**config.mk**
```make
export PLATFORM = asap7
export DESIGN_NAME = alu_issue_sequencer
export DESIGN_NICKNAME = d
export VERILOG_FILES = /design/src/rtl/alu_issue_sequencer.sv
export SDC_FILE = /design/constraint.sdc
export NUM_CORES = 1
export LEC_CHECK = 0
export ABC_AREA = 1
export BUFFER_PORTS_ARGS = -buffer_cell BUFx2_ASAP7_75t_R
export CORE_UTILIZATION = 30
export CORNER = BC
export CTS_CLUSTER_SIZE = 24
export DETAILED_ROUTE_END_ITERATION = 8
export SYNTH_ARGS = -nofsm -noshare
export SYNTH_HDL_FRONTEND = slang
export SYNTH_SLANG_ARGS = --single-unit
```
**constraint.sdc**
```tcl
# times in ps, capacitances in fF
create_clock -name clk -period 510 [get_ports clk]
set_clock_uncertainty 5 [all_clocks]
set_input_delay 0 -clock clk [delete_from_list [all_inputs] [get_ports clk]]
set_output_delay 0 -clock clk [all_outputs]
set_load 10 [all_outputs]
```
**src/rtl/alu_issue_sequencer.sv**
```systemverilog
// alu_issue_sequencer: decodes R-type instruction words and steps each one
// through read, execute and write-back cycles for the register-file/ALU datapath.
`default_nettype none

module alu_issue_sequencer #(
  parameter int ADDR_WIDTH  = 5,
  parameter int COUNT_WIDTH = 16
) (
  input  logic                   clk,
  input  logic                   reset_n,
  input  logic [31:0]            instr,
  input  logic                   instr_valid,
  output logic                   instr_ready,
  output logic [ADDR_WIDTH-1:0]  rd_addr1,
  output logic [ADDR_WIDTH-1:0]  rd_addr2,
  output logic [ADDR_WIDTH-1:0]  wr_addr,
  output logic [1:0]             s,
  output logic                   wr_enable,
  output logic                   busy,
  output logic                   done,
  output logic                   illegal,
  output logic [COUNT_WIDTH-1:0] retire_count
);

  localparam logic [6:0] OPCODE_RTYPE = 7'b0110011;

  typedef enum logic [2:0] {
    IDLE    = 3'd0,
    READ    = 3'd1,
    EXEC    = 3'd2,
    WRITE   = 3'd3,
    ILLEGAL = 3'd4
  } state_t;

  state_t state;
  state_t next_state;
  logic   legal;
  logic   load;
  logic   unused_bits;

  assign legal       = (instr[6:0] == OPCODE_RTYPE);
  assign instr_ready = (state == IDLE);
  assign load        = instr_ready && instr_valid && legal;
  assign unused_bits = ^{instr[31:25], instr[14]};

  always_ff @(posedge clk or negedge reset_n) begin
    if (!reset_n) state <= IDLE;
    else          state <= next_state;
  end

  always_comb begin
    next_state = state;
    case (state)
      IDLE:    if (instr_valid) next_state = legal ? READ : ILLEGAL;
      READ:    next_state = EXEC;
      EXEC:    next_state = WRITE;
      WRITE:   next_state = IDLE;
      ILLEGAL: next_state = IDLE;
      default: next_state = IDLE;
    endcase
  end

  // Outputs are registered from next_state so each strobe lines up with its state.
  always_ff @(posedge clk or negedge reset_n) begin
    if (!reset_n) begin
      rd_addr1     <= '0;
      rd_addr2     <= '0;
      wr_addr      <= '0;
      s            <= '0;
      wr_enable    <= 1'b0;
      busy         <= 1'b0;
      done         <= 1'b0;
      illegal      <= 1'b0;
      retire_count <= '0;
    end else begin
      if (load) begin
        rd_addr1 <= ADDR_WIDTH'(instr[19:15]);
        rd_addr2 <= ADDR_WIDTH'(instr[24:20]);
        wr_addr  <= ADDR_WIDTH'(instr[11:7]);
        s        <= instr[13:12];
      end
      wr_enable <= (next_state == WRITE);
      done      <= (next_state == WRITE);
      illegal   <= (next_state == ILLEGAL);
      busy      <= (next_state != IDLE);
      if (next_state == WRITE) retire_count <= retire_count + COUNT_WIDTH'(1);
    end
  end

endmodule

`default_nettype wire

```
==> results.ini, run 1 <==
[outcome]
status = complete, no violations

[critical_path]
cp.arrival_ps = 238
crit_path_top_delay_cell = DFFASRHQNx1
cp.required_ps = 530
crit_path_max_incr_delay_ps = 56
cp_max_fo = 35
cp-start-kind = flop
path_cells = AND3x1, NAND2x2, NOR2x2, AO21x2, BUFx2
path_class = reg -> reg
end_kind = flop

[sta]
fin_hold_ws_ps = 2.95
setup_ws_ps = 292
worstMarginPinSlew_ps = 125
slew_violations = 0
finalHoldViolations = 0
grt_setup_unrepaired = false
max_freq_ghz = 4.58
fin_setup_tns_ps = 0
setup_violations = 0
finalCritPeriodShare_pct = 42.8
period_minus_slack_ps = 218
slew_headroom_pct = 60.9

[logic_synthesis]
netlist_area_um2 = 26.5
yosysSeqAreaShare_pct = 54.4
yosys_warnings = 1
synth_cells = 169
avgSynthCellArea_um2 = 0.157
ys_ff_latch = 38
synth_cell_type_count = 24

[worst_hold_path]
min_path_type = in -> reg

[floorplan]
die_w_um = 11.4
rows = 34
dieArea_um2 = 130
dieHeight_um = 11.4
ioPinCount = 73
start_util_pct = 30.9
core_area_um2 = 85.8

[routing]
vias_per_cell = 4.82
wl_um = 485
drc = 0
final_antenna_net_count = 0
initialDrtViolationCount = 34
vias = 1919
wl_per_cell_um = 1.22
dr.pass1.iters = 2

[pwr]
powerDensity_nw_per_um2 = 9600
power.leakage_uw = 0.0202
ir_drop_v = 0.00269
power.total_uw = 372

[layout]
final.fill_count = 463
drive_gt1_share_pct = 50.9
nets = 365
area_growth_pct = 46.4
antenna_cells_inserted = 0

[cts]
numCtsBuffers = 5
cts_max_level = 2
clock_sinks = 38
path_clk_slew_ps = 23
insertion_delay_ps = 38
cts_tree = done
cts_buffer_depth = 2
cts_setup_buffers = 0
cts_root_buffer = BUFx2

[global_route]
grt_use_total_pct = 4.92
grt_pass1_vias = 2006
grt-ovfl-total = 0
grt_pass1_wl_um = 824
grt_max_degree = 39

[place]
dpl.hpwl_um = 342
pre_cts_ws_ps = 313
gp_congestion = 0.528
port_buffers = 64

[flow_run]
drv_cap = 0

## final cells by class
class	instances	area [um^2]	share of cell area, %
sequential	38	14.4	37.1
tie	38	1.66	4.29
timing repair buffer	122	8.89	22.9
clock buffer	7	0.510	1.32
multi-input combinational	87	9.67	24.9
inverter	38	1.66	4.29
tap	68	1.98	5.11
## path summary, 6_finish.rpt
kind	start	end	slack, ps	depth (start not counted)
setup / recovery	state[0]$_DFF_PN0_	rd_addr2[3]$_DFFE_PN0P_	292	5
hold / removal	instr[1]	illegal$_DFF_PN0_	3	5
setup reg to reg	state[0]$_DFF_PN0_	rd_addr2[3]$_DFFE_PN0P_	292	5
hold reg to reg	retire_count[14]$_DFFE_PN0P_	retire_count[14]$_DFFE_PN0P_	40	2
max in group asynchronous	reset_n	rd_addr1[0]$_DFFE_PN0P_	460	4
min in group asynchronous	reset_n	retire_count[1]$_DFFE_PN0P_	9	4
## Yosys cell counts
library cell | count | share of area [%]
DFFASRHQNx1 | 38 | 54
INVx1 | 38 | 6.3
NOR2x1 | 24 | 7.9
AO21x2 | 12 | 4.6
XOR2x2 | 11 | 6.7
AO21x1 | 9 | 3.0
AND3x1 | 6 | 2.0
AND2x2 | 4 | 1.3
NAND2x1 | 4 | 1.3
NOR2x2 | 4 | 2.2
NAND2x2 | 3 | 1.7
BUFx6f | 2 | 1.1
NAND3x1 | 2 | 1.2
OA21x2 | 2 | 0.77
AND3x4 | 1 | 0.77
AND4x1 | 1 | 0.39
BUFx12f | 1 | 0.99
BUFx2 | 1 | 0.28
BUFx3 | 1 | 0.33
NOR3x1 | 1 | 0.61
NOR3x2 | 1 | 1.1
OR2x2 | 1 | 0.33
TIEHIx1 | 1 | 0.17
XOR2x1 | 1 | 0.66
## cell families (layout without fill, tap and decap cells)
kind of cell    after synthesis  in the layout  synth area share, %
compound gates               23             23                 8.37
xor+xnor                     12             12                 7.32
buf+inv                      43            167                 8.97
flops                        38             38                 54.4
other cells                   1             38                0.165
simple gates                 52             52                 20.8
## per-layer routing
| metal | up-vias | part of all wire, % | global-route usage [%] | routed length [um] |
|---|---|---|---|---|
| M7 | - | 0 | 0 | 0 |
| M6 | 0 | 0 | 0 | 0 |
| M5 | 0 | 6.8 | 2.05 | 33 |
| M4 | 39 | 11 | 2.46 | 52 |
| M3 | 90 | 47 | 9.98 | 230 |
| M2 | 1012 | 35 | 9.63 | 168 |
| M1 | 778 | - | - | - |
## power by group
group          internal, uW  leakage (uW)  switching [uW]
Clock                  18.3      0.000304            34.1
Sequential              118       0.00436            16.5
Combinational          69.0        0.0155             116
## flip-flops by register name (all words and copies together), names as in the netlist
signal	count
rd_addr2	5
s	2
busy	1
done	1
state	2
wr_addr	5
rd_addr1	5
retire_count	16
illegal	1
## repair_timing
| action | CTS | global route |
|---|---|---|
| gates resized for setup | 0 | 0 |
| hold endpoints to repair | 57 | 0 |
| hold buffers | 58 | 0 |
## worst max-delay path, delay by kind of cell, from the launching register on
| kind | cells | cell delay, ps |
|---|---|---|
| and+or+nand+nor | 3 | 85 |
| AOI/OAI and AO/OA | 1 | 30 |
| buffers and inverters | 1 | 13 |
| DFF | 1 | 56 |
## per-stage QoR
stage	instances	instance area [um^2]	util, %
after floorplan	206	28.1	-
after global placement	333	34.0	39.7
after detailed placement	333	34.0	39.7
after CTS	398	38.8	45.2
after global routing	398	38.8	45.2
final	398	38.8	45.2
## layout by cell type, fill, tap and decap left out
| cell type | instances |
|---|---|
| BUFx2 | 129 |
| INVx1 | 38 |
| DFFASRHQNx1 | 38 |
| TIEHIx1 | 38 |
| NOR2x1 | 24 |
| AO21x2 | 12 |
| XOR2x2 | 11 |
| AO21x1 | 9 |
| AND3x1 | 6 |
| NOR2x2 | 4 |
| NAND2x1 | 4 |
| AND2x2 | 4 |
| NAND2x2 | 3 |
| NAND3x1 | 2 |
| OA21x2 | 2 |
| OR2x2 | 1 |
| NOR3x1 | 1 |
| AND4x1 | 1 |
| AND3x4 | 1 |
| XOR2x1 | 1 |
| NOR3x2 | 1 |
Note: power is estimated with default switching activity, not from simulation.
==> run 2, diff against run 1 <==
==> constraint.sdc (replaced) <==
# times in ps, capacitances in fF
create_clock -name clk -period 215 [get_ports clk]
set_clock_uncertainty 5 [all_clocks]
set_input_delay 0 -clock clk [delete_from_list [all_inputs] [get_ports clk]]
set_output_delay 0 -clock clk [all_outputs]
set_load 10 [all_outputs]
==> run 2 against run 1 <==
Net effect:
- clock power rose to 3.4 times the previous value
- flip-flop and latch count did not move
- final area increased by 1.5%
- critical path depth increased by 2
- worst setup slack lost 280 ps
- critical path type unchanged
- critical endpoint is now rd_addr1[0]$_DFFE_PN0P_
- largest power group unchanged
- highest routed layer unchanged
==> results.ini, run 2 (same netlist as run 1, synthesis figures left out) <==
[layout]
nets = 367  ; was 365
largest-register = retire_count  ; unchanged
fin_cells = 401  ; was 398
final.fill_count = 445  ; was 463
largest_register_ffs = 16  ; unchanged
antenna_cells_inserted = 0  ; unchanged
mostFrequentLayoutCells = BUFx2, INVx1, DFFASRHQNx1, TIEHIx1, NOR2x1  ; unchanged
layout_commonest_cell = BUFx2  ; unchanged
area_growth_pct = 48.7  ; was 46.4%
drive_gt1_share_pct = 51.4  ; was 50.9%

[cts]
cts_root_buffer = BUFx2  ; unchanged
cts_max_level = 2  ; unchanged
cts_tree = done  ; unchanged
cts_buffer_depth = 2  ; unchanged
cts_resized = 0  ; unchanged
path_clk_slew_ps = 26  ; was 23 ps
numCtsBuffers = 5  ; unchanged
insertion_delay_ps = 38  ; about the same
clock_sinks = 38  ; unchanged

[critical_path]
path_class = reg -> reg  ; unchanged
end_kind = flop  ; unchanged
ff2ff_setup_slack_ps = 14  ; was 292 ps
crit-reg2reg-launch = state[0]$_DFF_PN0_  ; unchanged
cp.required_ps = 235  ; was 530 ps
rr_endpoint = rd_addr1[0]$_DFFE_PN0P_  ; was rd_addr2[3]$_DFFE_PN0P_
cp_max_fo = 35  ; unchanged
cp-start-kind = flop  ; unchanged
cp.arrival_ps = 221  ; was 238 ps
r2r_cells = 7  ; was 5

[sta]
period_minus_slack_ps = 201  ; was 218 ps
slew_violations = 0  ; unchanged
worstMarginPinSlew_ps = 126  ; was 125 ps
max_freq_ghz = 4.97  ; was 4.58 GHz
slew_headroom_pct = 60.5  ; was 60.9%
setup_violations = 0  ; unchanged
fin_setup_tns_ps = 0  ; unchanged
finalCritPeriodShare_pct = 93.5  ; was 42.8%
finalHoldViolations = 0  ; unchanged
grt_setup_unrepaired = false  ; unchanged

[global_route]
grt_use_total_pct = 5.06  ; was 4.92%
grt_pass1_wl_um = 837  ; was 824 um
grt_max_degree = 39  ; unchanged
grt-ovfl-total = 0  ; unchanged
grt_pass1_vias = 1967  ; was 2006

[routing]
wl_um = 489  ; was 485 um
wl_m3_um = 238  ; was 230 um
wl_per_cell_um = 1.22  ; about the same
vias_per_cell = 4.75  ; was 4.82
dr.pass1.iters = 3  ; was 2
initialDrtViolationCount = 34  ; unchanged
m2_length_um = 168  ; unchanged
drc = 0  ; unchanged
final_antenna_net_count = 0  ; unchanged
wl_m4_um = 51  ; was 52 um
vias = 1903  ; was 1919

[pwr]
power_switching_uw = 402  ; was 167 uW
intPower_uw = 538  ; was 205 uW
ir_drop_v = 0.00563  ; was 0.00269 V
p_seq_share_pct = 34.0  ; was 36.1%
powerDensity_nw_per_um2 = 23900  ; was 9600 nW/um^2
p_clk_share_pct = 19.1  ; was 14.1%
power.leakage_uw = 0.0208  ; was 0.0202 uW
p_comb_share_pct = 47.0  ; was 49.8%
switching_share_pct = 42.8  ; was 44.9%

[worst_hold_path]
min_from = instr[0]  ; was instr[1]
min_path_type = in -> reg  ; unchanged
min_path_cells = 5  ; unchanged
whs_endpoint = illegal$_DFF_PN0_  ; unchanged

[floorplan]
dieArea_um2 = 130  ; unchanged
die_w_um = 11.4  ; unchanged
ioPinCount = 73  ; unchanged
dieHeight_um = 11.4  ; unchanged
rows = 34  ; unchanged
core_area_um2 = 85.8  ; unchanged
start_util_pct = 30.9  ; unchanged

[outcome]
status = complete, no violations  ; unchanged

[place]
dpl.hpwl_um = 338  ; was 342 um
gp_congestion = 0.503  ; was 0.528
port_buffers = 64  ; unchanged
dp.cells = 334  ; was 333

[flow_run]
drv_cap = 0  ; unchanged

## run 2: worst max path at each step
stage,from,cells after the start,to
final,state[0]$_DFF_PN0_,7,rd_addr1[0]$_DFFE_PN0P_
after global routing,state[0]$_DFF_PN0_,7,rd_addr1[0]$_DFFE_PN0P_
after CTS,state[0]$_DFF_PN0_,6,retire_count[9]$_DFFE_PN0P_
after detailed placement,state[0]$_DFF_PN0_,6,retire_count[9]$_DFFE_PN0P_
after global placement,state[0]$_DFF_PN0_,6,retire_count[9]$_DFFE_PN0P_
after floorplan,retire_count[5]$_DFFE_PN0P_,5,retire_count[9]$_DFFE_PN0P_
## run 2: final cells by class
type	instances	area, um^2	area share, %
sequential	38	14.4	36.6
multi-input combinational	87	9.67	24.5
timing repair buffer	124	9.11	23.1
tap	68	1.98	5.04
inverter	38	1.66	4.22
tie	38	1.66	4.22
clock buffer	8	0.889	2.26
## run 2: per-layer routing
metal,global-route usage [%],part of all wire (%)
M7,0,0
M6,0,0
M3,9.90,49
M2,10.3,34
M5,2.05,6.3
M4,2.62,10
## run 2: what timing repair did
action                                 CTS  global route
setup endpoints to repair                0             0
setup buffers                            0             0
hold buffers                            58             1
endpoints found under the hold margin   57             1
## run 2: stage by stage
step	setup WS, ps	area [um^2]	total power, uW	hold slack [ps]	util [%]
2_1_floorplan	19.7	28.1	661	-21.9	-
4_1_cts	21.3	39.3	945	0.383	45.8
6_report	13.9	39.4	940	2.40	45.9
3_3_place_gp	28.2	34.2	725	9.95	39.9
5_1_grt	7.00	39.4	971	0.567	45.9
3_5_place_dp	25.3	34.2	728	10.1	39.9
## run 2: critical path: stages (launching register included)
cell and delay, ps:
DFFASRHQNx1 57, AND3x1 28, NAND2x2 12, NOR2x2 9, BUFx6f 21, NOR2x1 14
AO21x2 14, BUFx2 13
## run 2: power groups by stage
stage | Sequential, uW | Clock [uW] | Combinational [uW]
finish | 319 | 179 | 441
global route | 323 | 189 | 459
CTS | 319 | 183 | 442
detailed placement | 326 | 0 | 401
global placement | 326 | 0 | 400
floorplan | 323 | 0 | 337
==> run 3, diff against run 2 <==
--- a/config.mk
+++ b/config.mk
@@ -7,10 +7,13 @@
 export LEC_CHECK = 0
 export ABC_AREA = 1
 export BUFFER_PORTS_ARGS = -buffer_cell BUFx2_ASAP7_75t_R
+export CORE_ASPECT_RATIO = 1.5
 export CORE_UTILIZATION = 30
 export CORNER = BC
+export CTS_BUF_LIST = BUFx16f_ASAP7_75t_R
 export CTS_CLUSTER_SIZE = 24
 export DETAILED_ROUTE_END_ITERATION = 8
+export GPL_ROUTABILITY_DRIVEN = 0
 export SYNTH_ARGS = -nofsm -noshare
 export SYNTH_HDL_FRONTEND = slang
 export SYNTH_SLANG_ARGS = --single-unit
==> run 3 against run 2 <==
Net effect:
- the run now ends with negative hold slack unresolved
- register-to-register slack better by 9 ps
- clock power up 84%
- core utilization decreased by 0.39 points
- global-route usage shrank 0.070 points
- worst setup slack improved by 9.4 ps
- flip-flop and latch count did not move
- wire length fell by 1.2%
- critical endpoint is now retire_count[9]$_DFFE_PN0P_
- largest cell class unchanged
==> results.ini, run 3 (same netlist as run 1, synthesis figures left out) <==
[outcome]
failed_checks = negative hold slack
status = finished with violations  ; was complete, no violations

[layout]
largest_register_ffs = 16  ; unchanged
nets = 347  ; was 367
drive_gt1_share_pct = 48.2  ; was 51.4%
final.fill_count = 467  ; was 445
area_growth_pct = 48.4  ; was 48.7%
layout_commonest_cell = BUFx2  ; unchanged
antenna_cells_inserted = 0  ; unchanged
mostFrequentLayoutCells = BUFx2, INVx1, DFFASRHQNx1, TIEHIx1, NOR2x1  ; unchanged
fin_cells = 397  ; was 401
largest-register = retire_count  ; unchanged
seqCellArea_um2 = 14.4  ; unchanged
multi_input_area_um2 = 9.67  ; unchanged

[routing]
dr.pass1.iters = 3  ; unchanged
vias = 1818  ; was 1903
final_antenna_net_count = 0  ; unchanged
drc = 0  ; unchanged
vias_per_cell = 4.58  ; was 4.75
initialDrtViolationCount = 4  ; was 34
wl_um = 483  ; was 489 um
wl_per_cell_um = 1.22  ; about the same

[pwr]
ir_drop_v = 0.00726  ; was 0.00563 V
powerDensity_nw_per_um2 = 27200  ; was 23900 nW/um^2
power.leakage_uw = 0.0204  ; was 0.0208 uW

[floorplan]
start_util_pct = 30.7  ; was 30.9%
core_area_um2 = 86.3  ; was 85.8 um^2
die_w_um = 9.67  ; was 11.4 um
rows = 42  ; was 34
dieArea_um2 = 131  ; was 130 um^2
ioPinCount = 73  ; unchanged
dieHeight_um = 13.5  ; was 11.4 um

[worst_hold_path]
min_path_type = in -> async  ; was in -> reg

[place]
dp.cells = 351  ; was 334
dpl.hpwl_um = 359  ; was 338 um
port_buffers = 64  ; unchanged

[sta]
setup_violations = 0  ; unchanged
finalHoldViolations = 11  ; was 0
fin_setup_tns_ps = 0  ; unchanged
worstMarginPinSlew_ps = 121  ; was 126 ps
max_freq_ghz = 5.22  ; was 4.97 GHz
finalCritPeriodShare_pct = 89.1  ; was 93.5%
slew_headroom_pct = 62.3  ; was 60.5%
fin_hold_ws_ps = -2.12  ; was 2.40 ps
grt_setup_unrepaired = false  ; unchanged
period_minus_slack_ps = 192  ; was 201 ps
slew_violations = 0  ; unchanged

[cts]
clock_sinks = 38  ; unchanged
cts_max_level = 2  ; unchanged
insertion_delay_ps = 31  ; was 38 ps
cts_tree = done  ; unchanged
cts_buffer_depth = 2  ; unchanged
cts_setup_buffers = 0  ; unchanged
path_clk_slew_ps = 9  ; was 26 ps
cts_root_buffer = BUFx16f  ; was BUFx2
numCtsBuffers = 5  ; unchanged

[critical_path]
cp_max_fo = 7  ; was 35
path_class = reg -> reg  ; unchanged
cp-start-kind = flop  ; unchanged
cp.required_ps = 227  ; was 235 ps
cp.arrival_ps = 204  ; was 221 ps
end_kind = flop  ; unchanged

[global_route]
grt_pass1_wl_um = 814  ; was 837 um
grt_max_degree = 39  ; unchanged
grt-ovfl-total = 0  ; unchanged
grt_pass1_vias = 1926  ; was 1967
grt_use_total_pct = 4.99  ; was 5.06%

[flow_run]
drv_cap = 0  ; unchanged

-- run 3: worst paths after layout --
kind                       cells after the start                           end  slack [ps]                         start
min                                            2       rd_addr2[0]$_DFFE_PN0P_          -2                       reset_n
min in group clk                               4       rd_addr1[4]$_DFFE_PN0P_           1                     instr[19]
max reg2reg                                    6   retire_count[9]$_DFFE_PN0P_          23             illegal$_DFF_PN0_
min reg2reg                                    2  retire_count[14]$_DFFE_PN0P_          41  retire_count[14]$_DFFE_PN0P_
max                                            6   retire_count[9]$_DFFE_PN0P_          23             illegal$_DFF_PN0_
max in group asynchronous                      2   retire_count[2]$_DFFE_PN0P_         184                       reset_n
-- run 3: area by class of cell --
type,count,share of cell area [%]
inverter,38,4.23
clock inverter,3,0.482
tie,38,4.23
clock buffer,5,4.08
sequential,38,36.6
timing repair buffer,104,19.5
multi-input combinational,87,24.6
tap,84,6.23
-- run 3: layer usage --
metal  global-route usage (%)  vias to the layer above  wire (um)
M1                          -                      744          -
M2                       8.98                      945        161
M3                       10.2                       94        238
M4                       2.63                       35         50
M5                       2.66                        0         32
M6                          0                        0          0
M7                          0                        -          0
-- run 3: power breakdown --
part	internal [uW]	total (uW)	switching, uW
clock	217	329	112
sequential	283	323	39.3
combinational	146	417	271
total	646	1070	422
-- run 3: per-stage QoR --
stage / cell area [um^2] / util, % / setup WS, ps / power (uW) / hold slack (ps)
floorplan: 28.1 / - / 19.7 / 661 / -21.9
global placement: 34.7 / 40.2 / 27.9 / 726 / 9.90
global route: 39.3 / 45.5 / 15.9 / 1100 / 0.590
detailed placement: 34.7 / 40.2 / 24.8 / 728 / 10.3
CTS: 39.3 / 45.5 / 23.6 / 1080 / 0.254
finish: 39.3 / 45.5 / 23.4 / 1070 / -2.12
-- run 3: critical path: stages, from the launching register on --
cell         delay, ps
DFFASRHQNx1         50
NAND2x2             16
NOR2x2              16
NAND2x2             23
NOR2x2              17
AND2x2              22
XOR2x2              24
-- run 3: what timing repair did --
| action | CTS | global route |
|---|---|---|
| gates resized for setup | 0 | 0 |
| hold endpoints to repair | 57 | 0 |
| hold buffers | 38 | 0 |
